**src/rtl/vslc_scan_ctrl_if.sv**
```systemverilog
// Bundles the VSLC scan controller's load stream, code-memory write port,
// core handshake and field I/O so the controller and its neighbours share one port.
interface vslc_scan_ctrl_if #(
    parameter int PROG_AW = 8,
    parameter int TMR_W   = 16
);
    logic               load_mode;
    logic               ld_valid;
    logic [3:0]         ld_nibble;
    logic               ld_ready;
    logic               mem_we;
    logic [PROG_AW-1:0] mem_addr;
    logic [3:0]         mem_wdata;
    logic [PROG_AW:0]   prog_len;
    logic [TMR_W-1:0]   scan_period;
    logic               core_start;
    logic               core_done;
    logic [7:0]         in_pins;
    logic [7:0]         in_snap;
    logic [7:0]         core_out;
    logic [7:0]         out_pins;
    logic [7:0]         scan_cnt;
    logic               overrun;
    logic               fault;
    logic [1:0]         state;

    // Environment side: loader, core and field wiring.
    modport master (
        output load_mode, ld_valid, ld_nibble, scan_period, core_done, in_pins, core_out,
        input  ld_ready, mem_we, mem_addr, mem_wdata, prog_len, core_start,
               in_snap, out_pins, scan_cnt, overrun, fault, state
    );

    // Controller side.
    modport slave (
        input  load_mode, ld_valid, ld_nibble, scan_period, core_done, in_pins, core_out,
        output ld_ready, mem_we, mem_addr, mem_wdata, prog_len, core_start,
               in_snap, out_pins, scan_cnt, overrun, fault, state
    );
endinterface

```
**src/rtl/vslc_scan_ctrl.sv**
```systemverilog
// vslc_scan_ctrl: loads the VSLC core's nibble code memory and sequences
// fixed-period scans with input snapshot, atomic output commit, period-overrun
// flag and a watchdog that forces outputs safe.
//
// state | meaning
// IDLE  | no scan active; waits for a load request or a runnable program
// LOAD  | accepting code nibbles into the code memory
// RUN   | core executing; scan timer and watchdog running
// WAIT  | outputs committed; holding until the next scan period begins
module vslc_scan_ctrl #(
    parameter int PROG_AW  = 8,
    parameter int TMR_W    = 16,
    parameter int WDOG_CYC = 1024
) (
    input logic             clk,
    input logic             rst_n,
    vslc_scan_ctrl_if.slave bus
);
    typedef enum logic [1:0] {
        ST_IDLE = 2'd0,
        ST_LOAD = 2'd1,
        ST_RUN  = 2'd2,
        ST_WAIT = 2'd3
    } state_t;

    localparam logic [TMR_W-1:0] TMR_MAX   = '1;
    localparam logic [TMR_W-1:0] WDOG_LAST = TMR_W'(WDOG_CYC - 1);

    state_t             st;
    logic [PROG_AW:0]   wr_ptr;
    logic [PROG_AW:0]   prog_len_q;
    logic [TMR_W-1:0]   timer;
    logic               core_start_q;
    logic [7:0]         in_snap_q;
    logic [7:0]         out_pins_q;
    logic [7:0]         scan_cnt_q;
    logic               overrun_q;
    logic               fault_q;

    logic               ld_ready_c;
    logic               accept;
    logic [TMR_W-1:0]   timer_next;
    logic               period_reached;
    logic               period_overrun;
    logic               wdog_hit;

    // The top pointer bit set means the code memory is full, so stop accepting.
    assign ld_ready_c = (st == ST_LOAD) && !wr_ptr[PROG_AW];
    assign accept     = ld_ready_c && bus.ld_valid;

    // Scan timer saturates rather than wrapping so a long WAIT never looks early.
    assign timer_next     = (timer == TMR_MAX) ? timer : timer + TMR_W'(1);
    // The next scan starts on the edge where timer reaches period-1, giving exact spacing.
    assign period_reached = (bus.scan_period == '0) || (timer >= bus.scan_period - TMR_W'(1));
    assign period_overrun = (bus.scan_period != '0) && (timer >= bus.scan_period);
    assign wdog_hit       = (timer == WDOG_LAST);

    assign bus.ld_ready   = ld_ready_c;
    assign bus.mem_we     = accept;
    assign bus.mem_addr   = wr_ptr[PROG_AW-1:0];
    assign bus.mem_wdata  = bus.ld_nibble;
    assign bus.prog_len   = prog_len_q;
    assign bus.core_start = core_start_q;
    assign bus.in_snap    = in_snap_q;
    assign bus.out_pins   = out_pins_q;
    assign bus.scan_cnt   = scan_cnt_q;
    assign bus.overrun    = overrun_q;
    assign bus.fault      = fault_q;
    assign bus.state      = st;

    // Scan sequencer: state, load pointer, timer and all registered outputs.
    always_ff @(posedge clk) begin
        if (!rst_n) begin
            st           <= ST_IDLE;
            wr_ptr       <= '0;
            prog_len_q   <= '0;
            timer        <= '0;
            core_start_q <= 1'b0;
            in_snap_q    <= '0;
            out_pins_q   <= '0;
            scan_cnt_q   <= '0;
            overrun_q    <= 1'b0;
            fault_q      <= 1'b0;
        end else begin
            core_start_q <= 1'b0;
            case (st)
                ST_IDLE: begin
                    if (bus.load_mode) begin
                        st        <= ST_LOAD;
                        wr_ptr    <= '0;
                        fault_q   <= 1'b0;
                        overrun_q <= 1'b0;
                    end else if ((prog_len_q != '0) && !fault_q) begin
                        st           <= ST_RUN;
                        core_start_q <= 1'b1;
                        in_snap_q    <= bus.in_pins;
                        timer        <= '0;
                    end
                end
                ST_LOAD: begin
                    if (accept) begin
                        wr_ptr <= wr_ptr + (PROG_AW+1)'(1);
                    end
                    // A nibble taken on the closing cycle still counts toward the length.
                    if (!bus.load_mode) begin
                        prog_len_q <= wr_ptr + (PROG_AW+1)'(accept);
                        st         <= ST_IDLE;
                    end
                end
                ST_RUN: begin
                    timer <= timer_next;
                    // Priority: load abort, then completion, then watchdog.
                    if (bus.load_mode) begin
                        out_pins_q <= '0;
                        st         <= ST_LOAD;
                        wr_ptr     <= '0;
                        fault_q    <= 1'b0;
                        overrun_q  <= 1'b0;
                    end else if (bus.core_done) begin
                        out_pins_q <= bus.core_out;
                        scan_cnt_q <= scan_cnt_q + 8'd1;
                        if (period_overrun) begin
                            overrun_q <= 1'b1;
                        end
                        st <= ST_WAIT;
                    end else if (wdog_hit) begin
                        fault_q    <= 1'b1;
                        out_pins_q <= '0;
                        st         <= ST_IDLE;
                    end
                end
                ST_WAIT: begin
                    timer <= timer_next;
                    if (bus.load_mode) begin
                        st        <= ST_LOAD;
                        wr_ptr    <= '0;
                        fault_q   <= 1'b0;
                        overrun_q <= 1'b0;
                    end else if (period_reached) begin
                        st           <= ST_RUN;
                        core_start_q <= 1'b1;
                        in_snap_q    <= bus.in_pins;
                        timer        <= '0;
                    end
                end
                default: st <= ST_IDLE;
            endcase
        end
    end
endmodule

```
**src/flat_wrapper.sv**
```systemverilog
// flat-port wrapper written by rule: the top's interface ports become plain ports
module vslc_scan_ctrl_flat 
#(
    parameter int PROG_AW  = 8,
    parameter int TMR_W    = 16,
    parameter int WDOG_CYC = 1024
)
  (clk, rst_n, bus_load_mode, bus_ld_valid, bus_ld_nibble, bus_scan_period, bus_core_done, bus_in_pins, bus_core_out, bus_ld_ready, bus_mem_we, bus_mem_addr, bus_mem_wdata, bus_prog_len, bus_core_start, bus_in_snap, bus_out_pins, bus_scan_cnt, bus_overrun, bus_fault, bus_state);
  vslc_scan_ctrl_if #(.PROG_AW(PROG_AW), .TMR_W(TMR_W)) bus_i ();
  input logic clk;
  input logic rst_n;
  input wire logic [$bits(bus_i.load_mode)-1:0] bus_load_mode;
  input wire logic [$bits(bus_i.ld_valid)-1:0] bus_ld_valid;
  input wire logic [$bits(bus_i.ld_nibble)-1:0] bus_ld_nibble;
  input wire logic [$bits(bus_i.scan_period)-1:0] bus_scan_period;
  input wire logic [$bits(bus_i.core_done)-1:0] bus_core_done;
  input wire logic [$bits(bus_i.in_pins)-1:0] bus_in_pins;
  input wire logic [$bits(bus_i.core_out)-1:0] bus_core_out;
  output wire logic [$bits(bus_i.ld_ready)-1:0] bus_ld_ready;
  output wire logic [$bits(bus_i.mem_we)-1:0] bus_mem_we;
  output wire logic [$bits(bus_i.mem_addr)-1:0] bus_mem_addr;
  output wire logic [$bits(bus_i.mem_wdata)-1:0] bus_mem_wdata;
  output wire logic [$bits(bus_i.prog_len)-1:0] bus_prog_len;
  output wire logic [$bits(bus_i.core_start)-1:0] bus_core_start;
  output wire logic [$bits(bus_i.in_snap)-1:0] bus_in_snap;
  output wire logic [$bits(bus_i.out_pins)-1:0] bus_out_pins;
  output wire logic [$bits(bus_i.scan_cnt)-1:0] bus_scan_cnt;
  output wire logic [$bits(bus_i.overrun)-1:0] bus_overrun;
  output wire logic [$bits(bus_i.fault)-1:0] bus_fault;
  output wire logic [$bits(bus_i.state)-1:0] bus_state;
  assign bus_i.load_mode = bus_load_mode;
  assign bus_i.ld_valid = bus_ld_valid;
  assign bus_i.ld_nibble = bus_ld_nibble;
  assign bus_i.scan_period = bus_scan_period;
  assign bus_i.core_done = bus_core_done;
  assign bus_i.in_pins = bus_in_pins;
  assign bus_i.core_out = bus_core_out;
  assign bus_ld_ready = bus_i.ld_ready;
  assign bus_mem_we = bus_i.mem_we;
  assign bus_mem_addr = bus_i.mem_addr;
  assign bus_mem_wdata = bus_i.mem_wdata;
  assign bus_prog_len = bus_i.prog_len;
  assign bus_core_start = bus_i.core_start;
  assign bus_in_snap = bus_i.in_snap;
  assign bus_out_pins = bus_i.out_pins;
  assign bus_scan_cnt = bus_i.scan_cnt;
  assign bus_overrun = bus_i.overrun;
  assign bus_fault = bus_i.fault;
  assign bus_state = bus_i.state;
  vslc_scan_ctrl #(.PROG_AW(PROG_AW), .TMR_W(TMR_W), .WDOG_CYC(WDOG_CYC)) u_core (.clk(clk), .rst_n(rst_n), .bus(bus_i));
endmodule
```
**config.mk**
```make
export PLATFORM = ihp-sg13g2
export DESIGN_NAME = vslc_scan_ctrl_flat
export DESIGN_NICKNAME = d
export VERILOG_FILES = /design/src/rtl/vslc_scan_ctrl_if.sv /design/src/rtl/vslc_scan_ctrl.sv /design/src/flat_wrapper.sv
export SDC_FILE = /design/constraint.sdc
export NUM_CORES = 1
export LEC_CHECK = 0
export ABC_AREA = 1
export BUFFER_PORTS_ARGS = -buffer_cell sg13g2_buf_4
export CAP_MARGIN = 15
export CELL_PAD_IN_SITES_DETAIL_PLACEMENT = 0
export CELL_PAD_IN_SITES_GLOBAL_PLACEMENT = 2
export CORE_ASPECT_RATIO = 0.9
export CORE_MARGIN = 35
export CORE_UTILIZATION = 34
export DETAILED_ROUTE_END_ITERATION = 16
export PLACE_DENSITY_LB_ADDON = 0.1
export SKIP_CTS_REPAIR_TIMING = 1
export SLEW_MARGIN = 15
export SYNTH_ARGS = -nofsm -noshare
export SYNTH_HDL_FRONTEND = slang
export SYNTH_SLANG_ARGS = --single-unit
```
**constraint.sdc**
```tcl
create_clock -name clk -period 2.4 [get_ports clk]
set_clock_uncertainty 0.05 [all_clocks]
set_input_delay 0.12 -clock clk [delete_from_list [all_inputs] [get_ports clk]]
set_output_delay 0.12 -clock clk [all_outputs]
set_load 0.03 [all_outputs]
```
# ---- After elaboration in Yosys (flattened, before gate mapping)
# Cells that the tools add are included.
dict set report word_totals {
  reg_bits 63
  inputBits 41
  wordCells 104
}
dict set report classes {
  n_addsub 5
  magnitude_cmp 2
  eq_ne 20
  muxes 40
  bitwise_logic 1
  n_reduce_logical 26
}
# op n
set op_table {}
lappend op_table {{$mux W16} 5}
lappend op_table {{$mux W8} 7}
lappend op_table {{$pmux W16 S3} 1}
lappend op_table {{$ge A16 B16 Y1} 2}
lappend op_table {{$mux W9} 2}
lappend op_table {{$pmux W9 S2} 1}
lappend op_table {{$add A16 B1 Y16 const B} 1}
lappend op_table {{$eq A16 B10 Y1 const B} 1}
lappend op_table {{$eq A16 B16 Y1 const B} 1}
lappend op_table {{$logic_not A16 Y1} 1}
lappend op_table {{$mux W2} 8}
lappend op_table {{$pmux W8 S2} 1}
lappend op_table {{$reduce_bool A16 Y1} 1}
lappend op_table {{$sub A16 B1 Y16 const B} 1}
lappend op_table {{$ne A3 B2 Y1 const B} 4}
lappend op_table {{$reduce_and A4 Y1} 3}
lappend op_table {{$mux W1} 11}
lappend op_table {{$ne A2 B1 Y1 const B} 5}
lappend op_table {{$add A9 B1 Y9} 1}
lappend op_table {{$add A9 B1 Y9 const B} 1}
lappend op_table {{$reduce_bool A9 Y1} 1}
lappend op_table {{$add A8 B1 Y8 const B} 1}
lappend op_table {{$pmux W2 S4} 1}
lappend op_table {{$ne A2 B2 Y1 const B} 3}
lappend op_table {{17 further kinds} 30}

# ---- Logic depth before layout (Yosys ltp)
# Gate-level depths: netlist of run 1.
dict set report logic_depth {
  ltp_word 6
  mapped_depth 21
}

# ---- Worst setup path before layout of run 1
# Ideal clock, no wire load.
dict set report synth_path {
  kind {input to register}
  from {in bus_scan_period[0]}
  to {reg u_core.timer[10]}
  setup_ns 0.126
  arrival_time_ns 1.930
  t_required_ns 2.224
  slack_ns 0.294
  path_stages 18
  path_buffers 2
  cell_sequence {nor2_2 -> nand4_1 -> nor3_2 -> nand4_1 -> nor3_2 -> nand3_1 -> nand3_1 -> nand2_1 -> inv_1 -> nand2_2 -> nor3_1 -> nor2_2 -> nand3_1 -> nand3_1 -> buf_8 -> buf_16 -> nand3_1 -> a21oi_1}
}
dict set report synth_via {
  elab_chain_cells 6
  elab_cells_between_ends 7
  classes_between {add/sub: 1; order compare: 1; mux: 3; reduce/logical: 2}
}
# element line_no
set synth_lines {}
lappend synth_lines {{start: declaration} flat_wrapper.sv:15} ;# input wire logic [$bits(bus_i.scan_period)-1:0] bus_scan_period;
lappend synth_lines {{$sub A16 B1 Y16} vslc_scan_ctrl.sv:54} ;# assign period_reached = (bus.scan_period == '0) || (timer >= bus.scan_period - TMR_W'(1));
lappend synth_lines {{$ge A16 B16 Y1} vslc_scan_ctrl.sv:54}
lappend synth_lines {{$logic_or A1 B1 Y1 *} vslc_scan_ctrl.sv:54}
lappend synth_lines {{$mux W16 *} vslc_scan_ctrl.sv:139} ;# end else if (period_reached) begin
lappend synth_lines {{$mux W16 *} vslc_scan_ctrl.sv:134} ;# if (bus.load_mode) begin
lappend synth_lines {{$pmux W16 S3 *} vslc_scan_ctrl.sv:86} ;# case (st)
lappend synth_lines {{end signal: assignment} vslc_scan_ctrl.sv:111} ;# timer <= timer_next;
lappend synth_lines {{end signal: assignment} vslc_scan_ctrl.sv:133} ;# timer <= timer_next;
lappend synth_lines {{end: declaration} vslc_scan_ctrl.sv:32} ;# logic [TMR_W-1:0] timer;
# Mark *: on every way between the ends. The rest lies on a longest branch, timed or not.
# A chain may end at the register's enable or synchronous reset.

# ---- Final worst setup path of run 1
dict set report layout_path {
  from {reg u_core.timer[1]}
  to {reg u_core.timer[2]}
}
dict set report layout_via {
  elab_chain_cells 5
  elab_cells_between_ends 8
  classes_between {add/sub: 1; order compare: 1; eq/ne: 1; mux: 4; reduce/logical: 1}
}
# element line_no
set layout_lines {}
lappend layout_lines {{$add A16 B1 Y16, or another cell as far along} vslc_scan_ctrl.sv:52} ;# assign timer_next = (timer == TMR_MAX) ? timer : timer + TMR_W'(1);
lappend layout_lines {{$mux W16 / $logic_or A1 B1 Y1 (equally long branches)} {vslc_scan_ctrl.sv:52, vslc_scan_ctrl.sv:54}}
lappend layout_lines {{$mux W16} vslc_scan_ctrl.sv:139}
lappend layout_lines {{$mux W16} vslc_scan_ctrl.sv:134}
lappend layout_lines {{$pmux W16 S3 *} vslc_scan_ctrl.sv:86}
# Marked as above.

==> out/results.ini, run 1 <==
[timing]
rsz0062_at_grt = no
worst_pin_slew_ns = 0.299
final_hold_viol_count = 0
finalSetupViolCount = 0
drv_fanout = 1
fin_crit_ns = 2.13
slew_violations = 0
fmax_mhz = 470
period_share_pct = 88.7
relSlewSlack_pct = 88.1
fin_ws_ns = 0.272

[route]
drtIter0Drc = 147
wl_per_cell_um = 22.1
wl_mm = 16.6
dr.pass1.iters = 4
viasPerCell = 5.11
wl_metal4_um = 66
drc_errors = 0
ant_nets = 0
metal3_length_mm = 7.59
num_vias = 3829
metal2_length_mm = 8.92

[floorplan]
fp.dieW_um = 225
well_tap_count = 0
die_area_um2 = 47000
core.rowCount = 36
start_util_pct = 34.8
dieHeight_um = 209
core_um2 = 21000
ioPinCount = 93

[logic_synthesis]
ys_seq_elements = 63
yosysTopAreaCell = dfrbpq_1
synth.avg_cell_area_um2 = 13.0
ys_seq_area_share_pct = 42.2
synth.cell_area_um2 = 7310
syn_inst = 561
ys_warn_count = 1
synth_top_cell_area_share_pct = 42.2
synth.area.top_cells = dfrbpq_1, nand2_1, nor2_1, a21oi_1, nand3_1
synth_ff_type = dfrbpq_1
ys_types = 31

[finish]
antenna_cells = 0
final-seq-area_um2 = 3090
fin_cells = 750
final_layout_size_suffix_gt1_share_pct = 18.8
mostFrequentLayoutCells = buf_4, nand2_1, inv_1
final_net_count = 792
final_common_cell = buf_4
multi_input_area_um2 = 3460
fillers = 1313
final_area_um2 = 9990
syn_to_final_growth_pct = 36.6

[power_and_ir_drop]
p_switching_uw = 659
p_int_mw = 2.68
combPwrFrac_pct = 12.8
sw_frac_of_total_pct = 19.8
power.leakage_nw = 745
cellPowerDensity_nw_per_um2 = 334
vdd_drop_max_uv = 3610
clkPwrFrac_pct = 41.2
p_seq_share_pct = 45.9

[worst_setup_path]
cp-end-kind = flop
worstPathArrival_ns = 2.24
crit_path_start = u_core.timer[1]
timing.rr.start = u_core.timer[1]
crit_type = reg -> reg
reg2reg_depth = 21
required_ns = 2.51
startpoint_type = flop
cp_max_fo = 8
cp-endpoint = u_core.timer[2]
r2r_slack_ns = 0.27
r2r_end = u_core.timer[2]

[clock_tree]
cts_tree = built
cts-root-buf = buf_8
clk_path_buf_depth = 2
cts_sinks = 63
clk_pin_slew_ns = 0.03
clkLatencyLatePin_ns = 0.29
cts_made_buffers = 17
htree_levels = 4

[placed_design]
dp_hpwl_mm = 13.8
pre_cts_ws_ns = -0.0445
placed_cell_area_um2 = 8940
gp_congestion = 0.533
dp_cells = 714
io_buffers = 84

[global_route]
grt_pass1_wl_mm = 26.0
grt_overflow_total = 0
grtUsageTotal_pct = 4.77
grt_pass1_vias = 3971
grt_max_degree = 17
antenna_found_initial = 0

[run_status]
status = finished, violations left
violations = fanout limit

[job]
cap_violations = 0

[worst_hold_path]
worstHoldPathType = in -> reg

## cell usage after synthesis, types with 3 or more instances
master    count
inv_1        76
a21oi_1      56
dfrbpq_1     63
xor2_1        3
nor2b_1       7
xnor2_1      12
nor3_2        5
nand2_2       7
buf_8         3
nor2_1       72
nand3_1      48
buf_1        22
nand4_1       8
nand2_1      78
nor4_1        3
nand2b_1      4
a22oi_1       3
nor2_2       19
o21ai_1      30
nor3_1       27
## worst max-delay path: stages, from the launching register on
cell	delay, ns
dfrbpq_1	0.21
nand2_1	0.12
nor3_2	0.12
nand2_1	0.10
nor2_2	0.08
inv_1	0.04
nor2_1	0.07
inv_1	0.06
nor3_2	0.11
nand2_1	0.09
nor2_1	0.09
inv_1	0.04
nor2_1	0.08
inv_1	0.05
nor2_1	0.08
inv_1	0.07
nor3_2	0.09
nand2_2	0.11
buf_4	0.12
o21ai_1	0.05
nand3_1	0.11
a21oi_1	0.08
## registers in the layout, summed over array words and instances (netlist names)
signal / count
u_core.bus.overrun: 1
u_core.wr_ptr: 9
u_core.bus.out_pins: 8
u_core.bus.prog_len: 9
u_core.bus.state: 2
u_core.bus.scan_cnt: 8
u_core.bus.in_snap: 8
u_core.bus.core_start: 1
u_core.timer: 16
u_core.bus.fault: 1
## metrics by stage
stage	hold WS (ns)	util [%]	power, mW	setup TNS (ns)
global route	0.0571	47.5	3.47	0
finish	0.0494	47.5	3.34	0
CTS	-0.0564	46.1	3.36	0
detailed placement	0.190	42.5	1.97	-0.461
floorplan	0.185	-	1.79	0
global placement	0.190	42.5	1.96	0
## worst min path at each step
stage,start,end,depth (start not counted)
detailed placement,bus_ld_nibble[3],bus_mem_wdata[3],0
floorplan,bus_in_pins[0],u_core.bus.in_snap[0],2
global placement,bus_ld_nibble[3],bus_mem_wdata[3],0
finish,bus_load_mode,u_core.bus.prog_len[8],3
CTS,bus_in_pins[5],u_core.bus.in_snap[5],3
global route,bus_load_mode,u_core.bus.prog_len[8],3
## power by group through the flow
stage | clock [mW] | sequential, mW | combinational, mW
finish | 1.38 | 1.53 | 0.428
detailed placement | 0 | 1.55 | 0.419
global placement | 0 | 1.54 | 0.417
global route | 1.45 | 1.54 | 0.479
CTS | 1.41 | 1.53 | 0.421
floorplan | 0 | 1.59 | 0.198
## layout make-up
cell class | instances | share of cell area (%)
clock inverter | 1 | 0.0545
tie | 63 | 4.58
multi-input combinational | 389 | 34.7
inverter | 79 | 4.47
clock buffer | 17 | 7.50
sequential | 63 | 30.9
timing repair buffer | 138 | 17.8
## kinds of logic after synthesis
group	Yosys count	synth area share (%)
AO/OA/AOI/OAI	89	11.1
XOR/XNOR	15	2.98
buffers and inverters	108	10.4
flip-flops	63	42.2
AND/OR/NAND/NOR	285	33.2
other	1	0.0992
## metal layers
metal   GRT usage, %  up-vias  part of all wire (%)
Metal5             0        -                     0
Metal4             0        0                  0.40
Metal3          8.10       24                    46
Metal2          11.2     1632                    54
Metal1             -     2173                     -
Note: power is estimated with default switching activity, not from simulation.
==> inputs of run 2 (changes only) <==
Settings changed: ABC_AREA 1 to unset, CORE_UTILIZATION 34 to 36.
==> run 2 against run 1 <==
Effect of this change:
- critical path depth fell by 13
- utilization rose by 0.30 points
- the run still ends with fanout limit unresolved
- hold slack improved by 0.0038 ns
- largest power group unchanged
- non-clock buffer count fell by 9
- first-iteration DRC count rose by 44%
- routed wire length rose by 14%
- critical endpoint is now u_core.bus.out_pins[7]
==> out/results.ini, run 2 <==
[clock_tree]
cts_sinks = 63  ; unchanged
cts_made_buffers = 17  ; unchanged
cts-root-buf = buf_8
clk_pin_slew_ns = 0.03  ; about the same
cts_tree = built
clk_path_buf_depth = 2  ; unchanged
clkLatencyLatePin_ns = 0.29  ; about the same
htree_levels = 4  ; unchanged

[finish]
fillers = 1279  ; -2.6%
mostFrequentLayoutCells = buf_4, dfrbpq_1, tiehi
multi_input_area_um2 = 4130  ; +19%
largest_reg_flops = 16  ; unchanged
fin_cells = 699  ; -6.8%
syn_to_final_growth_pct = 28.1
final_area_um2 = 10200  ; +1.9%
final_net_count = 741  ; -6.4%
final_layout_size_suffix_gt1_share_pct = 17.0  ; -1.8 points
antenna_cells = 0  ; unchanged
top_register = u_core.timer
final-seq-area_um2 = 3090  ; unchanged
final_common_cell = buf_4

[job]
cap_violations = 0  ; unchanged

[floorplan]
die_area_um2 = 47800  ; +1.7%
core.rowCount = 36  ; unchanged
start_util_pct = 37.3  ; +2.5 points
ioPinCount = 93  ; unchanged
fp.dieW_um = 227  ; +0.88%
dieHeight_um = 211  ; +0.85%
well_tap_count = 0  ; unchanged
core_um2 = 21300  ; +1.2%

[placed_design]
placed_cell_area_um2 = 9290  ; +3.9%
dp_hpwl_mm = 15.7  ; +14%
gp_congestion = 0.531  ; -0.32%
io_buffers = 84  ; unchanged
pre_cts_ws_ns = 0.250  ; +0.295 ns
dp_cells = 673  ; -5.7%

[worst_setup_path]
startpoint_type = flop
cp_max_fo = 8  ; unchanged
required_ns = 2.52  ; about the same
crit_type = reg -> reg
r2r_slack_ns = 0.44  ; +0.17 ns
worstPathArrival_ns = 2.07  ; -0.17 ns
cp-end-kind = flop

[timing]
drv_fanout = 1  ; unchanged
finalSetupViolCount = 0  ; unchanged
relSlewSlack_pct = 84.1  ; -4.0 points
rsz0062_at_grt = no
period_share_pct = 81.5  ; -7.1 points
worst_pin_slew_ns = 0.398  ; +0.0995 ns
fin_tns_setup_ns = 0  ; unchanged
slew_violations = 0  ; unchanged
fin_crit_ns = 1.96  ; -0.171 ns
fmax_mhz = 511  ; +8.7%
fin_ws_ns = 0.443  ; +0.171 ns
final_hold_viol_count = 0  ; unchanged

[worst_hold_path]
worstHoldPathType = in -> reg

[logic_synthesis]
syn_inst = 550  ; -2.0%
synth_common_cells = dfrbpq_1, nor2_1, nand2_1
synth.cell_area_um2 = 7940  ; +8.6%
yosysMostFrequentCell = dfrbpq_1
ys_seq_elements = 63  ; unchanged
synth_top_cell_area_share_pct = 38.9  ; -3.3 points
synth_ff_type = dfrbpq_1
yosysTopAreaCell = dfrbpq_1
synth.avg_cell_area_um2 = 14.4  ; +11%
ys_seq_area_share_pct = 38.9  ; -3.3 points
ys_warn_count = 1  ; unchanged
ys_types = 37  ; +19%
synth.area.top_cells = dfrbpq_1, o21ai_1, a21oi_1, nor2_1, nand2_1

[route]
ant_nets = 0  ; unchanged
drc_errors = 0  ; unchanged
dr.pass1.iters = 4  ; unchanged
viasPerCell = 5.78  ; +13%
num_vias = 4038  ; +5.5%
wl_mm = 18.9  ; +14%
drtIter0Drc = 211  ; +44%
wl_per_cell_um = 27.1  ; +23%

[global_route]
grt_pass1_vias = 4296  ; +8.2%
grt_max_degree = 17  ; unchanged
grtUsageTotal_pct = 5.32  ; +0.56 points
antenna_found_initial = 0  ; unchanged
grt_overflow_total = 0  ; unchanged
grt_pass1_wl_mm = 29.2  ; +12%

[power_and_ir_drop]
power.leakage_nw = 755  ; +1.3%
vdd_drop_max_uv = 5050  ; +40%
total_power_mw = 3.25  ; -2.7%
cellPowerDensity_nw_per_um2 = 319  ; -4.5%

[run_status]
violations = fanout limit
status = finished, violations left

-- run 2: changes by cell type in the layout (fill, tap and decap cells not counted), sizes merged, moves of 10 or more --
cell / delta
inv: -58
nor2: -41
nand2: -36
and2: +21
nand3: -20
nor3: -17
a21oi: -16
mux2: +16
and3: +14
o21ai: +12
a21o: +10
and4: +10
nor4: +10
-- run 2: cells by family after synthesis --
kind of cell | count (synthesis) | synth area share, %
and+or+nand+nor | 260 | 30.6
AOI/OAI and AO/OA | 103 | 12.8
buffers and inverters | 81 | 9.07
DFF | 63 | 38.9
xor gates and xnor gates | 26 | 4.75
muxes | 16 | 3.84
other | 1 | 0.0914
-- run 2: power breakdown --
part           internal (mW)  switching [mW]  total, mW
Sequential              1.48          0.0238       1.50
Combinational          0.169           0.207      0.375
Clock                  0.996           0.376       1.37
-- run 2: final timing paths --
path	end	from	depth (start not counted)
hold reg to reg	u_core.bus.out_pins[6]	u_core.bus.out_pins[6]	2
setup / recovery	u_core.bus.out_pins[7]	u_core.timer[3]	8
setup reg to reg	u_core.bus.out_pins[7]	u_core.timer[3]	8
hold / removal	u_core.bus.in_snap[6]	bus_in_pins[6]	3
-- run 2: metal layers --
| metal | track usage, % | up-vias | routed length (um) |
|---|---|---|---|
| Metal1 | - | 2164 | - |
| Metal2 | 11.4 | 1832 | 9220 |
| Metal3 | 9.97 | 42 | 9610 |
| Metal4 | 0.00891 | 0 | 97 |
| Metal5 | 0 | - | 0 |
-- run 2: final cells by class --
class | count | share of cell area [%]
Tie cell | 63 | 4.49
Multi-Input combinational cell | 405 | 40.6
Sequential cell | 63 | 30.3
Clock buffer | 17 | 7.36
Inverter | 21 | 1.12
Timing Repair Buffer | 129 | 16.1
Clock inverter | 1 | 0.0535
-- run 2: worst max-delay path, stage by stage, from the launching register on --
cell	delay (ns)
dfrbpq_1	0.25
and4_1	0.23
nand3_1	0.13
or3_1	0.18
nor4_1	0.33
nor3_1	0.11
nor2_1	0.30
nand3_1	0.15
a21oi_1	0.09
-- run 2: per-stage QoR --
| step | util (%) | hold WS, ns |
|---|---|---|
| after global placement | 43.6 | 0.190 |
| after CTS | 47.2 | -0.0654 |
| after floorplan | - | 0.183 |
| after global routing | 47.8 | 0.0318 |
| final | 47.8 | 0.0532 |
| after detailed placement | 43.6 | 0.190 |
==> inputs of run 3 (changes only) <==
Settings changed: ABC_AREA set to 1, CORE_UTILIZATION 36 to 34.
Clock period 2.4 ns to 1.9 ns, I/O delays scaled along.
==> run 3 against run 2 <==
Effect of this change:
- the run ends with hold timing, fanout limit, setup timing unresolved
- flip-flop and latch count stayed put
- worst setup slack worse by 0.53 ns
- die area is 1.7% lower
- combinational power is 57% higher
==> out/results.ini, run 3 (synthesized netlist as in run 1, its figures left out) <==
[timing]
worst_pin_slew_ns = 0.262  ; -0.136 ns
fmax_mhz = 504
fin_crit_ns = 1.98
slew_violations = 0  ; unchanged
finalSetupViolCount = 9  ; +9
drv_fanout = 1  ; unchanged
fin_tns_setup_ns = -0.605  ; -0.605 ns
fin_ws_ns = -0.0840  ; -0.527 ns
relSlewSlack_pct = 89.6  ; +5.4 points
period_share_pct = 104
rsz0062_at_grt = yes
hold_slack_ns = -0.0660  ; -0.119 ns
final_hold_viol_count = 1  ; +1

[power_and_ir_drop]
vdd_drop_max_uv = 7100  ; +40%
cellPowerDensity_nw_per_um2 = 401  ; +26%
power.leakage_nw = 711  ; -5.9%

[clock_tree]
cts_made_buffers = 17  ; unchanged
cts-root-buf = buf_8
clkLatencyLatePin_ns = 0.29  ; about the same
clk_path_buf_depth = 2  ; unchanged
cts_sinks = 63  ; unchanged
cts_tree = built
clk_pin_slew_ns = 0.03  ; about the same
htree_levels = 4  ; unchanged

[route]
dr.pass1.iters = 4  ; unchanged
ant_nets = 0  ; unchanged
num_vias = 3987  ; -1.3%
drtIter0Drc = 83  ; -61%
drc_errors = 0  ; unchanged
wl_mm = 16.8  ; -11%
viasPerCell = 4.93  ; -15%
wl_per_cell_um = 20.7  ; -23%

[floorplan]
fp.dieW_um = 225  ; -0.87%
start_util_pct = 34.8  ; -2.5 points
well_tap_count = 0  ; unchanged
dieHeight_um = 209  ; -0.84%
core_um2 = 21000  ; -1.2%
die_area_um2 = 47000  ; -1.7%
ioPinCount = 93  ; unchanged
core.rowCount = 36  ; unchanged

[worst_setup_path]
worst-path-buf-inv = 6  ; +6
cp_slowest_cell = nand4_1
worstPathArrival_ns = 2.11  ; +0.04 ns
required_ns = 2.02  ; -0.50 ns
max_stage_delay_ns = 0.17  ; -0.16 ns
cp_max_fo = 5  ; -3
r2r_slack_ns = 0.05  ; -0.39 ns
crit_path_frequent_cell = nand3_1
critPathTopFamily = simple AND/OR/NAND/NOR gates
startpoint_type = input port
cp-end-kind = flop
crit_type = in -> reg
path_cells = buf_4 -> inv_1 -> nand4_1 -> nor3_2 -> nand4_1 -> nor3_2 -> nand3_1 -> buf_1 -> nand3_1 -> nand2_1 -> nor2_2 -> nand4_1 -> nand3_1 -> nand3_1 -> buf_1 -> nand2_2 -> inv_8 -> buf_8 -> nor2_2 -> nor2_2

[finish]
top_register = u_core.timer
final_layout_size_suffix_gt1_share_pct = 21.9  ; +4.9 points
final_net_count = 851  ; +15%
mostFrequentLayoutCells = buf_4, buf_1, inv_1
antenna_cells = 0  ; unchanged
largest_reg_flops = 16  ; unchanged
syn_to_final_growth_pct = 45.3
final_common_cell = buf_4
final_area_um2 = 10600  ; +4.4%

[placed_design]
io_buffers = 84  ; unchanged
pre_cts_ws_ns = -0.436  ; -0.686 ns
gp_congestion = 0.528  ; -0.64%
dp_hpwl_mm = 13.9  ; -11%
placed_cell_area_um2 = 9410  ; +1.3%

[global_route]
grt_pass1_wl_mm = 26.7  ; -8.3%
grt_max_degree = 17  ; unchanged
grt_pass1_vias = 4227  ; -1.6%
antenna_found_initial = 0  ; unchanged
grtUsageTotal_pct = 4.85  ; -0.47 points
grt_overflow_total = 0  ; unchanged

[run_status]
status = finished, violations left
violations = hold timing, fanout limit, setup timing

[job]
cap_violations = 0  ; unchanged

[worst_hold_path]
worstHoldPathType = in -> reg

run 3: changes by cell type in the layout (fill, tap and decap cells not counted), moves of 10 or more:
cell / change
nand3_1: +20
nor2_2: +25
a21o_1: -10
buf_1: +50
and4_1: -10
nand2_1: +24
a21oi_1: +13
nand2_2: +12
inv_1: +53
o21ai_1: -12
and2_1: -21
and3_1: -14
nor2_1: +16
run 3: worst paths after layout:
| check | to | cells after the start | start |
|---|---|---|---|
| worst min-delay path | u_core.bus.in_snap[4] | 3 | bus_in_pins[4] |
| worst min register to register | u_core.bus.scan_cnt[7] | 1 | u_core.bus.scan_cnt[7] |
| worst max register to register | u_core.timer[5] | 21 | u_core.timer[1] |
| worst max-delay path | u_core.bus.in_snap[4] | 20 | bus_scan_period[3] |
run 3: final cells by class:
class                   count  area, um2
flip-flops and latches     63       3090
tie cells                  63        457
clock inverters             1       5.44
multi-input cells         389       3560
inverters                  79        454
repair buffers            197       2300
fillers                  1293      10400
clock buffers              17        749
run 3: metrics by stage:
step           instances  utilization [%]  total power, mW
2_1_floorplan        623                -             2.26
3_3_place_gp         770             44.8             2.51
3_5_place_dp         770             44.8             2.51
4_1_cts              788             48.3             4.26
5_1_grt              809             50.5             4.43
6_report             809             50.5             4.26
run 3: per-layer routing:
metal | wire length, um | vias up | track usage (%)
Metal5 | 0 | - | 0
Metal4 | 45 | 0 | 0
Metal3 | 7710 | 16 | 8.49
Metal2 | 9030 | 1690 | 11.1
Metal1 | - | 2281 | -
run 3: worst min-delay path, cell delays in order:
cell and delay (ns):
buf_4 0.06, nor2_2 0.05, nor2_2 0.03
run 3: power by group:
part / internal, mW / switching, mW / total (mW)
clock network: 1.26 / 0.471 / 1.73
logic: 0.257 / 0.333 / 0.590
registers: 1.90 / 0.0374 / 1.94
total: 3.42 / 0.842 / 4.26
